`config.mk`:
```
export PLATFORM = ihp-sg13g2
export DESIGN_NAME = flash_read_responder_flat
export DESIGN_NICKNAME = d
export VERILOG_FILES = /design/src/rtl/flash_read_responder_if.sv /design/src/rtl/flash_read_responder.sv /design/src/flat_wrapper.sv
export SDC_FILE = /design/constraint.sdc
export NUM_CORES = 1
export LEC_CHECK = 0
export BUFFER_PORTS_ARGS = -buffer_cell sg13g2_buf_4
export CORE_ASPECT_RATIO = 1.75
export CORE_MARGIN = 20
export CORE_UTILIZATION = 45
export CTS_BUF_LIST = sg13g2_buf_8
export CTS_CLUSTER_DIAMETER = 30
export DETAILED_ROUTE_END_ITERATION = 6
export PLACE_DENSITY_LB_ADDON = 0.2
export SYNTH_ARGS = -nofsm -noshare
export SYNTH_HDL_FRONTEND = slang
export SYNTH_SLANG_ARGS = --single-unit
```
`constraint.sdc`:
```
create_clock -name clk50M -period 1.8 [get_ports clk50M]
set_input_delay 0.27 -clock clk50M [delete_from_list [all_inputs] [get_ports clk50M]]
set_output_delay 0.27 -clock clk50M [all_outputs]
set_load 0.05 [all_outputs]
```
`src/rtl/flash_read_responder_if.sv`:
```
// Avalon-MM flash read bus between flash_read_responder (master) and the
// flash controller (slave). Word addressed; byteenable is always full-word.
interface flash_read_responder_if #(
  parameter int ADDR_W = 23
);
  logic              flash_mem_read;
  logic [ADDR_W-1:0] flash_mem_address;
  logic [3:0]        flash_mem_byteenable;
  logic              flash_mem_waitrequest;
  logic [31:0]       flash_mem_readdata;
  logic              flash_mem_readdatavalid;

  modport master (
    output flash_mem_read,
    output flash_mem_address,
    output flash_mem_byteenable,
    input  flash_mem_waitrequest,
    input  flash_mem_readdata,
    input  flash_mem_readdatavalid
  );

  modport slave (
    input  flash_mem_read,
    input  flash_mem_address,
    input  flash_mem_byteenable,
    output flash_mem_waitrequest,
    output flash_mem_readdata,
    output flash_mem_readdatavalid
  );
endinterface

```
`src/rtl/flash_read_responder.sv`:
```
// flash_read_responder: services one-word read requests from the flash reader
// FSM, runs a single outstanding Avalon-MM read, returns the word on data_out
// with a one-cycle read_data_flag pulse and steps the sample address pointer
// (forward/reverse, bound handling, restart).
// Build option: define FLASH_LOOP_EN to wrap the pointer at the song bounds
// (end_flag tied low); otherwise the pointer stops at a bound and end_flag
// blocks further requests until restart or reset.
module flash_read_responder #(
  parameter int                ADDR_W     = 23,
  parameter logic [ADDR_W-1:0] START_ADDR = 23'h000000,
  parameter logic [ADDR_W-1:0] END_ADDR   = 23'h07FFFF
) (
  input  logic                  clk50M,
  input  logic                  reset,
  input  logic                  read_addr_flag,
  input  logic                  direction,
  input  logic                  restart,
  output logic                  read_data_flag,
  output logic [31:0]           data_out,
  output logic [ADDR_W-1:0]     cur_addr,
  output logic                  end_flag,
  flash_read_responder_if.master flash_mem
);

  typedef enum logic [1:0] {
    IDLE,
    ISSUE,
    WAIT_VALID,
    DONE
  } state_t;

  state_t            state;
  state_t            state_nxt;
  logic [ADDR_W-1:0] addr_q;
  logic              pending_restart;
  logic              mem_read;
  logic              req_accept;
  logic              reload_now;

  // Pointer is at the bound it would step past in the given direction.
  function automatic logic at_bound(input logic [ADDR_W-1:0] a, input logic dir);
    return dir ? (a == START_ADDR) : (a == END_ADDR);
  endfunction

  // Restart target: the first sample of the chosen play direction.
  function automatic logic [ADDR_W-1:0] reload_addr(input logic dir);
    return dir ? END_ADDR : START_ADDR;
  endfunction

  // One step of the pointer, including the bound rule.
  function automatic logic [ADDR_W-1:0] step_addr(input logic [ADDR_W-1:0] a,
                                                  input logic dir);
    if (at_bound(a, dir)) begin
`ifdef FLASH_LOOP_EN
      return dir ? END_ADDR : START_ADDR;
`else
      return a;
`endif
    end
    return dir ? (a - ADDR_W'(1)) : (a + ADDR_W'(1));
  endfunction

  assign req_accept = (state == IDLE) && read_addr_flag && !end_flag;
  // In DONE a restart seen during the transaction (or right now) replaces the step.
  assign reload_now = pending_restart || restart;

  // FSM state register.
  always_ff @(posedge clk50M or posedge reset) begin
    if (reset) state <= IDLE;
    else       state <= state_nxt;
  end

  // FSM next-state and handshake outputs.
  always_comb begin
    state_nxt      = state;
    mem_read       = 1'b0;
    read_data_flag = 1'b0;
    case (state)
      IDLE: begin
        if (req_accept) state_nxt = ISSUE;
      end
      ISSUE: begin
        mem_read = 1'b1;
        // Data may already be valid in the acceptance cycle.
        if (!flash_mem.flash_mem_waitrequest)
          state_nxt = flash_mem.flash_mem_readdatavalid ? DONE : WAIT_VALID;
      end
      WAIT_VALID: begin
        if (flash_mem.flash_mem_readdatavalid) state_nxt = DONE;
      end
      DONE: begin
        read_data_flag = 1'b1;
        state_nxt      = IDLE;
      end
      default: state_nxt = IDLE;
    endcase
  end

  // Pointer, latched bus address, returned data and deferred restart.
  always_ff @(posedge clk50M or posedge reset) begin
    if (reset) begin
      cur_addr        <= START_ADDR;
      addr_q          <= START_ADDR;
      data_out        <= 32'h0;
      pending_restart <= 1'b0;
    end else begin
      case (state)
        IDLE: begin
          if (restart) cur_addr <= reload_addr(direction);
          if (req_accept) addr_q <= restart ? reload_addr(direction) : cur_addr;
        end
        ISSUE: begin
          if (restart) pending_restart <= 1'b1;
          if (!flash_mem.flash_mem_waitrequest && flash_mem.flash_mem_readdatavalid)
            data_out <= flash_mem.flash_mem_readdata;
        end
        WAIT_VALID: begin
          if (restart) pending_restart <= 1'b1;
          if (flash_mem.flash_mem_readdatavalid)
            data_out <= flash_mem.flash_mem_readdata;
        end
        DONE: begin
          pending_restart <= 1'b0;
          if (reload_now) cur_addr <= reload_addr(direction);
          else            cur_addr <= step_addr(cur_addr, direction);
        end
        default: ;
      endcase
    end
  end

`ifdef FLASH_LOOP_EN
  assign end_flag = 1'b0;
`else
  // Sticky end-of-song flag: set when a step hits a bound, cleared by restart.
  always_ff @(posedge clk50M or posedge reset) begin
    if (reset) begin
      end_flag <= 1'b0;
    end else if (state == IDLE && restart) begin
      end_flag <= 1'b0;
    end else if (state == DONE) begin
      if (reload_now)                          end_flag <= 1'b0;
      else if (at_bound(cur_addr, direction))  end_flag <= 1'b1;
    end
  end
`endif

  assign flash_mem.flash_mem_read       = mem_read;
  assign flash_mem.flash_mem_address    = addr_q;
  assign flash_mem.flash_mem_byteenable = 4'b1111;

endmodule

```
`src/flat_wrapper.sv`:
```
// flat-port wrapper written by rule: the top's interface ports become plain ports
module flash_read_responder_flat 
#(
  parameter int                ADDR_W     = 23,
  parameter logic [ADDR_W-1:0] START_ADDR = 23'h000000,
  parameter logic [ADDR_W-1:0] END_ADDR   = 23'h07FFFF
)
  (clk50M, reset, read_addr_flag, direction, restart, read_data_flag, data_out, cur_addr, end_flag, flash_mem_flash_mem_read, flash_mem_flash_mem_address, flash_mem_flash_mem_byteenable, flash_mem_flash_mem_waitrequest, flash_mem_flash_mem_readdata, flash_mem_flash_mem_readdatavalid);
  flash_read_responder_if #(.ADDR_W(ADDR_W)) flash_mem_i ();
  input  logic clk50M;
  input  logic reset;
  input  logic read_addr_flag;
  input  logic direction;
  input  logic restart;
  output logic read_data_flag;
  output logic [31:0] data_out;
  output logic [ADDR_W-1:0] cur_addr;
  output logic end_flag;
  output wire logic [$bits(flash_mem_i.flash_mem_read)-1:0] flash_mem_flash_mem_read;
  output wire logic [$bits(flash_mem_i.flash_mem_address)-1:0] flash_mem_flash_mem_address;
  output wire logic [$bits(flash_mem_i.flash_mem_byteenable)-1:0] flash_mem_flash_mem_byteenable;
  input wire logic [$bits(flash_mem_i.flash_mem_waitrequest)-1:0] flash_mem_flash_mem_waitrequest;
  input wire logic [$bits(flash_mem_i.flash_mem_readdata)-1:0] flash_mem_flash_mem_readdata;
  input wire logic [$bits(flash_mem_i.flash_mem_readdatavalid)-1:0] flash_mem_flash_mem_readdatavalid;
  assign flash_mem_flash_mem_read = flash_mem_i.flash_mem_read;
  assign flash_mem_flash_mem_address = flash_mem_i.flash_mem_address;
  assign flash_mem_flash_mem_byteenable = flash_mem_i.flash_mem_byteenable;
  assign flash_mem_i.flash_mem_waitrequest = flash_mem_flash_mem_waitrequest;
  assign flash_mem_i.flash_mem_readdata = flash_mem_flash_mem_readdata;
  assign flash_mem_i.flash_mem_readdatavalid = flash_mem_flash_mem_readdatavalid;
  flash_read_responder #(.ADDR_W(ADDR_W), .START_ADDR(START_ADDR), .END_ADDR(END_ADDR)) u_core (.clk50M(clk50M), .reset(reset), .read_addr_flag(read_addr_flag), .direction(direction), .restart(restart), .read_data_flag(read_data_flag), .data_out(data_out), .cur_addr(cur_addr), .end_flag(end_flag), .flash_mem(flash_mem_i));
endmodule
```
; ---- Yosys cells after proc, flatten, opt, wreduce, memory -nomap -nowiden
; Index checks and enable logic that the tools add are counted.
[word_totals]
reg_bits = 82
latch_bits = 0
ram_bits = 0
mem_bits_ro = 0
word_cells = 65
n_memories = 0
[classes]
add_sub_neg = 2
mul = 0
n_div = 0
n_lt_le_gt_ge = 0
eq_ne = 10
shift = 0
mux = 26
bitwise_logic = 0
reduce_logical = 21
[ops]
columns = operator, n
row1 = $mux 23, 4
row2 = $mux 32, 2
row3 = $pmux 32 s2, 1
row4 = $pmux 23 s2, 1
row5 = $add 23x1->23 const B, 1
row6 = $eq 23x19->1 const B, 1
row7 = $logic_not 23->1, 1
row8 = $sub 23x1->23 const B, 1
row9 = $mux 19, 1
row10 = $mux 1, 12
row11 = $pmux 2 s4, 1
row12 = $reduce_and 2->1, 4
row13 = $reduce_bool 2->1, 4
row14 = $mux 2, 3
row15 = $ne 2x1->1 const B, 3
row16 = $reduce_and 3->1, 2
row17 = $eq 2x2->1 const B, 2
row18 = $logic_and 1x1->1, 4
row19 = $ne 2x2->1 const B, 2
row20 = $ne 4x3->1 const B, 1
row21 = $reduce_bool 3->1, 1
row22 = $eq 2x1->1 const B, 1
row23 = $logic_not 1->1, 2
row24 = $logic_not 2->1, 1
row25 = other kinds (3), 3

; ---- Longest topological paths before layout
; Gate-level depths: netlist (run 1).
[depth]
ltp_word = 8
depth_mapped = 11
depth_no_buf = 8

; ---- Worst setup path before layout (run 1)
; OpenSTA, ideal clock, no wires.
[synth_timing]
kind = register to register
start = register u_core.cur_addr[9]
end = register u_core.cur_addr[11]
t_arrival_ns = 1.516
setup_slack_ns = 0.156
path_stages_with_launch = 11
n_path_buf = 4
synth_period_minus_slack_ns = 1.644
path_cell_list = dfrbpq_1 > buf_4 > nand4_1 > nor4_1 > a22oi_1 > buf_4 > o21ai_1 > buf_8 > buf_8 > nand3b_1 > nand3_1
[synth_via]
elab_chain_cells = 7
elab_cells_between_ends = 14
cone_classes = add/sub: 2 / eq/ne: 2 / mux: 8 / reduce/logical: 2
[synth_lines]
columns = element, line
row1 = from (decl), flash_read_responder.sv:20  ; output logic [ADDR_W-1:0] cur_addr,
row2 = from (signal assigned), flash_read_responder.sv:109  ; if (restart) cur_addr <= reload_addr(direction);
row3 = from (signal assigned), flash_read_responder.sv:124  ; if (reload_now) cur_addr <= reload_addr(direction);
row4 = from (signal assigned), flash_read_responder.sv:125  ; else cur_addr <= step_addr(cur_addr, direction);
row5 = branches (longest 7 deep; another with $add 23x1->23), --
; Several ways; the timed one is not identified. The select of a mux whose other input is x is not followed.
; A chain may end at the register's enable or synchronous reset.

; ---- Worst setup path after layout (run 1)
[layout_timing]
start = register u_core.cur_addr[2]
end = register u_core.cur_addr[10]
; The elaborated chain is that of the path after synthesis.

==> flow_summary.yaml, run 1 <==
timing:
  post-route-period-util_pct: 96.5
  hold_viol: 0
  max_freq_mhz: 576
  relSlewSlack_pct: 84.4
  worst_pin_slew_ns: 0.390
  drv_slew: 0
  skew_ns: 0.00958
  setup_viol: 0
  rsz0062_at_grt: "yes"
  fin_crit_ns: 1.74
  drv_fanout: 1
  timing.hold.ws_ns: 0.239
  fin_setup_tns_ns: 0
cells_and_area:
  syn2layout_area_growth_pct: 24.7
  final_cells: 783
  drive_gt1_share_pct: 21.6
  regArea_um2: 4020
  num-nets-final: 810
  diodes: 0
  fin_util_pct: 57.8
  multi_input_area_um2: 4310
  fin_area_um2: 11600
  n_fill_cell: 1117
critical_path:
  arrival_ns: 1.79
  cp_cell_sequence: "nor4_2 -> and4_1 -> a22oi_1 -> buf_2 -> nor3_2 -> o21ai_1 -> buf_4 -> a221oi_1"
  critPathLaunchType: "flop"
  worst_path_max_delay_cell: "nor4_2"
  max_stage_delay_ns: 0.32
  endpoint_kind: "flop"
  worstPathRequired_ns: 1.85
  path_class: "flop to flop"
  crit_fanout: 7
cts:
  cts_tree: "done"
  clkTransAtPathRegs_ns: 0.03
  cts-root-buf: "buf_8"
  holdBufCountCts: 0
  clk_latency_ns: 0.23
  cts.sinks: 82
  numCtsBuffers: 17
  clockBufferDepth: 2
  ctsHtreeMaxLevel: 4
status:
  status: "complete, but fails checks"
  violations: "max-fanout violations"
min_path:
  worstHoldPathType: "primary input to flop"
grt:
  grt_usage_pct: 10.1
  grt_pass1_wl_mm: 37.8
  antenna_found_initial: 0
  grt_max_degree: 17
  grt_pass1_vias: 5183
  overflow: 0
synthesis:
  synth.area.top_cells: "dfrbpq_1 (43%), mux2_1 (7.6%), o21ai_1 (6.4%), a21oi_1 (4.3%), nor2_1 (4.2%)"
  synth_top_area_cell: "dfrbpq_1"
  synth_top_cell_area_share_pct: 43.3
  ys_ff_latch: 82
  avgSynthCellArea_um2: 16.0
  ys_seq_area_share_pct: 43.3
  synthCells: 579
  ys_warn_count: 1
  yosysUniqueCellTypes: 37
  synthFlopType: "dfrbpq_1"
  netlist_area_um2: 9280
run:
  drv_cap: 0
power:
  peakVddDrop_uv: 9610
  powerDensity_nw_per_um2: 861
  leakagePower_uw: 0.599
place:
  finalWeightedCongestion: 0.627
  io_buffers: 119
  hpwl_mm: 20.9
  place_inst: 750
  place_area_um2: 11100
floorplanning:
  die_width_um: 149
  dieArea_um2: 34200
  fp.dieH_um: 230
  ios: 124
  core-area_um2: 20000
  nWellTaps: 0
  start_util_pct: 46.4
  num_rows: 49
detailed_routing:
  drc_errors: 0
  wl_mm: 25.1
  drtIter0Drc: 441
  num_vias: 5325
  wl_per_cell_um: 32.0
  antenna_left: 0
  viasPerCell: 6.80
  dr.pass1.iters: 4
cells in the final DEF (no fill, tap or decap), drive strengths merged, types with 6 or more instances in the layout:
cell type,netlist,layout
buf,59,246
dfrbpq,82,82
o21ai,65,65
nor2,54,54
nand2,54,54
a21oi,44,44
mux2,39,39
inv,23,37
nor3,24,24
nand3,20,20
a22oi,20,20
nand4,12,12
nor4,11,11
xnor2,8,8
and4,7,7
and3,7,7
a221oi,7,7
nand3b,6,6
and2,6,6
nand2b,6,6
or2,6,6
metrics by stage:
step,total power [µW],setup slack (ns)
3_5_place_dp,8740,0.0374
4_1_cts,9990,0.0220
2_1_floorplan,7210,0.156
3_3_place_gp,8660,0.0422
5_1_grt,10400,-0.0153
6_report,9970,0.0638
final timing paths:
check                                                                  start                                           endpoint  slack (ns)  cells past startpoint
setup reg to reg                              u_core.cur_addr[2]$_DFFE_PP0P_                    u_core.cur_addr[10]$_DFFE_PP0P_        0.06                      8
setup / recovery                              u_core.cur_addr[2]$_DFFE_PP0P_                    u_core.cur_addr[10]$_DFFE_PP0P_        0.06                      8
min in group asynchronous                                              reset                    u_core.data_out[17]$_DFFE_PP0P_        0.29                      2
max in group asynchronous                                              reset  u_core.flash_mem.flash_mem_address[0]$_DFFE_PP0P_        0.99                      4
hold reg to reg            u_core.flash_mem.flash_mem_address[0]$_DFFE_PP0P_  u_core.flash_mem.flash_mem_address[0]$_DFFE_PP0P_        0.28                      2
hold / removal                               flash_mem_flash_mem_readdata[0]                     u_core.data_out[0]$_DFFE_PP0P_        0.24                      2
area by class of cell:
type / count / area share (%)
flip-flops and latches: 82 / 34.7
inverters: 23 / 1.11
clock inverters: 14 / 0.659
repair buffers: 229 / 22.6
clock buffers: 17 / 3.47
tie cells: 4 / 0.251
multi-input cells: 414 / 37.2
critical path, delay by kind of cell (launching register included):
family / cells / cell delay, ns
AO/OA/AOI/OAI: 3 / 0.45
buffers and inverters: 2 / 0.25
flip-flops: 1 / 0.20
AND/OR/NAND/NOR: 3 / 0.66
repair_timing:
action,in CTS,in global routing
gates resized for setup,0,3
setup buffers,0,2
setup endpoints to repair,0,3
synth_stat cells, types with 5 or more instances:
cell	n
and2_1	6
o21ai_1	65
a21oi_1	44
nand2b_1	6
buf_8	16
mux2_1	39
inv_1	22
xnor2_1	8
buf_1	29
nor2_1	54
and4_1	7
nand3_1	20
a22oi_1	20
a221oi_1	7
nor3_1	23
nand4_1	12
or4_1	5
a21o_1	5
nand3b_1	6
nor4_1	6
and3_1	7
nor4_2	5
nand2_1	53
dfrbpq_1	82
buf_4	8
layer usage:
metal   global-route usage [%]  vias to the layer above  wire length, µm
Metal5                       0                        -               60
Metal3                    13.5                      306            10100
Metal4                    1.78                       13             2380
Metal1                       -                     2501                -
Metal2                    27.1                     2505            12500
sequential cells by signal, indices dropped and copies added, names as in the netlist:
signal                              cells
u_core.data_out                        32
u_core.cur_addr                        23
u_core.flash_mem.flash_mem_address     23
u_core.state                            2
u_core.end_flag                         1
u_core.pending_restart                  1
kinds of logic after synthesis:
logic type                count (synthesis)  share of synthesized area, %
muxes                                    39                          7.63
AOI/OAI and AO/OA                       141                          14.8
xor gates and xnor gates                  9                          1.41
buffers and inverters                    82                          10.3
DFF                                      82                          43.3
other                                     1                        0.0782
and+or+nand+nor                         225                          22.5
where the power goes:
part	switching, µW	total [µW]	internal (µW)
Combinational	2980	4740	1750
Sequential	440	4010	3570
Clock	504	1210	711
Total	3930	9970	6040
Power figures use the tool's default switching activity.
==> run 2, diff against run 1 <==
- SETUP_SLACK_MARGIN: default -> 0.1
==> run 2 against run 1 <==
The run still ends with max-fanout violations unresolved. Final cell count grew 1.0%. Clock skew shrank 0.0022 ns. Die area is the same. Count of clock-buffer cells in the layout is the same. Flip-flop and latch count is the same. Core utilization grew 0.57 points. Global-route usage is essentially flat. Setup slack gained 0.065 ns. Via count grew 0.90%. Maximum frequency grew 3.9%. Sequential share of layout area shrank 0.18 points.
==> flow_summary.yaml, run 2 (synthesis gave the netlist of run 1 again) <==
status:
  status: "complete, but fails checks"
  violations: "max-fanout violations"
critical_path:
  cp_common_cell: "nor3_2"
  worst_path_max_delay_cell: "a221oi_1"
  cp_cell_sequence: "nand4_1 -> buf_1 -> nor3_2 -> a22oi_1 -> buf_2 -> nor3_2 -> o21ai_1 -> buf_4 -> a221oi_1"
  max_stage_delay_ns: 0.23
  path_delay_family: "compound AO/OA/AOI/OAI gates"
  endpoint_kind: "flop"
  crit_fanout: 7
  arrival_ns: 1.72
  path_buf_inv: 3
  critPathLaunchType: "flop"
  path_class: "flop to flop"
  worstPathRequired_ns: 1.85
timing:
  fin_setup_tns_ns: 0
  max_freq_mhz: 598
  post-route-period-util_pct: 92.9
  hold_viol: 0
  worst_pin_slew_ns: 0.394
  drv_fanout: 1
  skew_ns: 0.00733
  rsz0062_at_grt: "yes"
  postLayoutSetupSlackWorst_ns: 0.128
  fin_crit_ns: 1.67
  relSlewSlack_pct: 84.3
  setup_viol: 0
  drv_slew: 0
detailed_routing:
  wl_mm: 25.4
  dr.pass1.iters: 5
  num_vias: 5373
  viasPerCell: 6.79
  drtIter0Drc: 443
  drc_errors: 0
  antenna_left: 0
  wl_per_cell_um: 32.1
grt:
  overflow: 0
  grt_max_degree: 17
  grt_pass1_wl_mm: 38.0
  antenna_found_initial: 0
  grt_usage_pct: 10.2
  grt_pass1_vias: 5198
cts:
  clkTransAtPathRegs_ns: 0.03
  cts-root-buf: "buf_8"
  clockBufferDepth: 2
  clk_latency_ns: 0.23
  cts_tree: "done"
  holdBufCountCts: 0
  numCtsBuffers: 17
  ctsHtreeMaxLevel: 4
  cts.sinks: 82
min_path:
  worstHoldPathType: "primary input to flop"
floorplanning:
  nWellTaps: 0
  core-area_um2: 20000
  num_rows: 49
  dieArea_um2: 34200
  start_util_pct: 46.4
  ios: 124
  fp.dieH_um: 230
  die_width_um: 149
cells_and_area:
  fin_area_um2: 11700
  diodes: 0
  drive_gt1_share_pct: 23.5
  max_flop_register: "u_core.data_out"
  num-nets-final: 818
  syn2layout_area_growth_pct: 25.9
  final_common_cell: "buf_4"
  largest_reg_flops: 32
  mostFrequentLayoutCells: "buf_4 (124), buf_1 (95), dfrbpq_1 (71)"
place:
  place_area_um2: 11100
  dp_slack_ns: 0.0374
  hpwl_mm: 20.9
  finalWeightedCongestion: 0.627
  io_buffers: 119
power:
  powerDensity_nw_per_um2: 859
  peakVddDrop_uv: 9630
  leakagePower_uw: 0.594
run:
  drv_cap: 0
## run 2: where the power goes
group / internal, µW / total, µW / switching (µW)
registers: 3600 / 4040 / 441
clock network: 711 / 1210 / 504
logic: 1780 / 4790 / 3010
## run 2: per-stage QoR
stage	power, µW	instances	hold WS (ns)	util [%]
after floorplan	7210	582	0.352	-
after global placement	8660	750	0.275	55.3
after detailed placement	8740	750	0.279	55.3
after CTS	9990	784	0.226	57.8
after global routing	10500	791	0.212	58.4
final	10000	791	0.240	58.4
## run 2: what timing repair did
| action | CTS | global route |
|---|---|---|
| pin swaps | 2 | 12 |
| setup buffers | 3 | 7 |
| setup endpoints to repair | 2 | 12 |
| hold endpoints to repair | 0 | 0 |
| resized for setup | 0 | 21 |
## run 2: final timing paths
path,end,cells after the start,start,slack (ns)
worst max-delay path,u_core.cur_addr[10]$_DFFE_PP0P_,9,u_core.cur_addr[1]$_DFFE_PP0P_,0.13
worst min-delay path,u_core.data_out[0]$_DFFE_PP0P_,2,flash_mem_flash_mem_readdata[0],0.24
max in group asynchronous,u_core.cur_addr[22]$_DFFE_PP0P_,4,reset,1.00
worst max register to register,u_core.cur_addr[10]$_DFFE_PP0P_,9,u_core.cur_addr[1]$_DFFE_PP0P_,0.13
worst min register to register,u_core.flash_mem.flash_mem_address[0]$_DFFE_PP0P_,2,u_core.flash_mem.flash_mem_address[0]$_DFFE_PP0P_,0.28
min in group asynchronous,u_core.data_out[17]$_DFFE_PP0P_,2,reset,0.29
## run 2: layout make-up
| type | instances | area, µm² |
|---|---|---|
| Fill cell | 1104 | 8320 |
| Inverter | 23 | 129 |
| Sequential cell | 82 | 4040 |
| Tie cell | 4 | 29.0 |
| Timing Repair Buffer | 237 | 2680 |
| Clock buffer | 17 | 401 |
| Clock inverter | 14 | 76.2 |
| Multi-Input combinational cell | 414 | 4330 |
## run 2: per-layer routing
layer	wire, µm	GRT usage [%]	up-vias
Metal1	-	-	2514
Metal2	12300	27.0	2480
Metal3	10200	13.7	368
Metal4	2820	1.89	11
Metal5	54	0	-
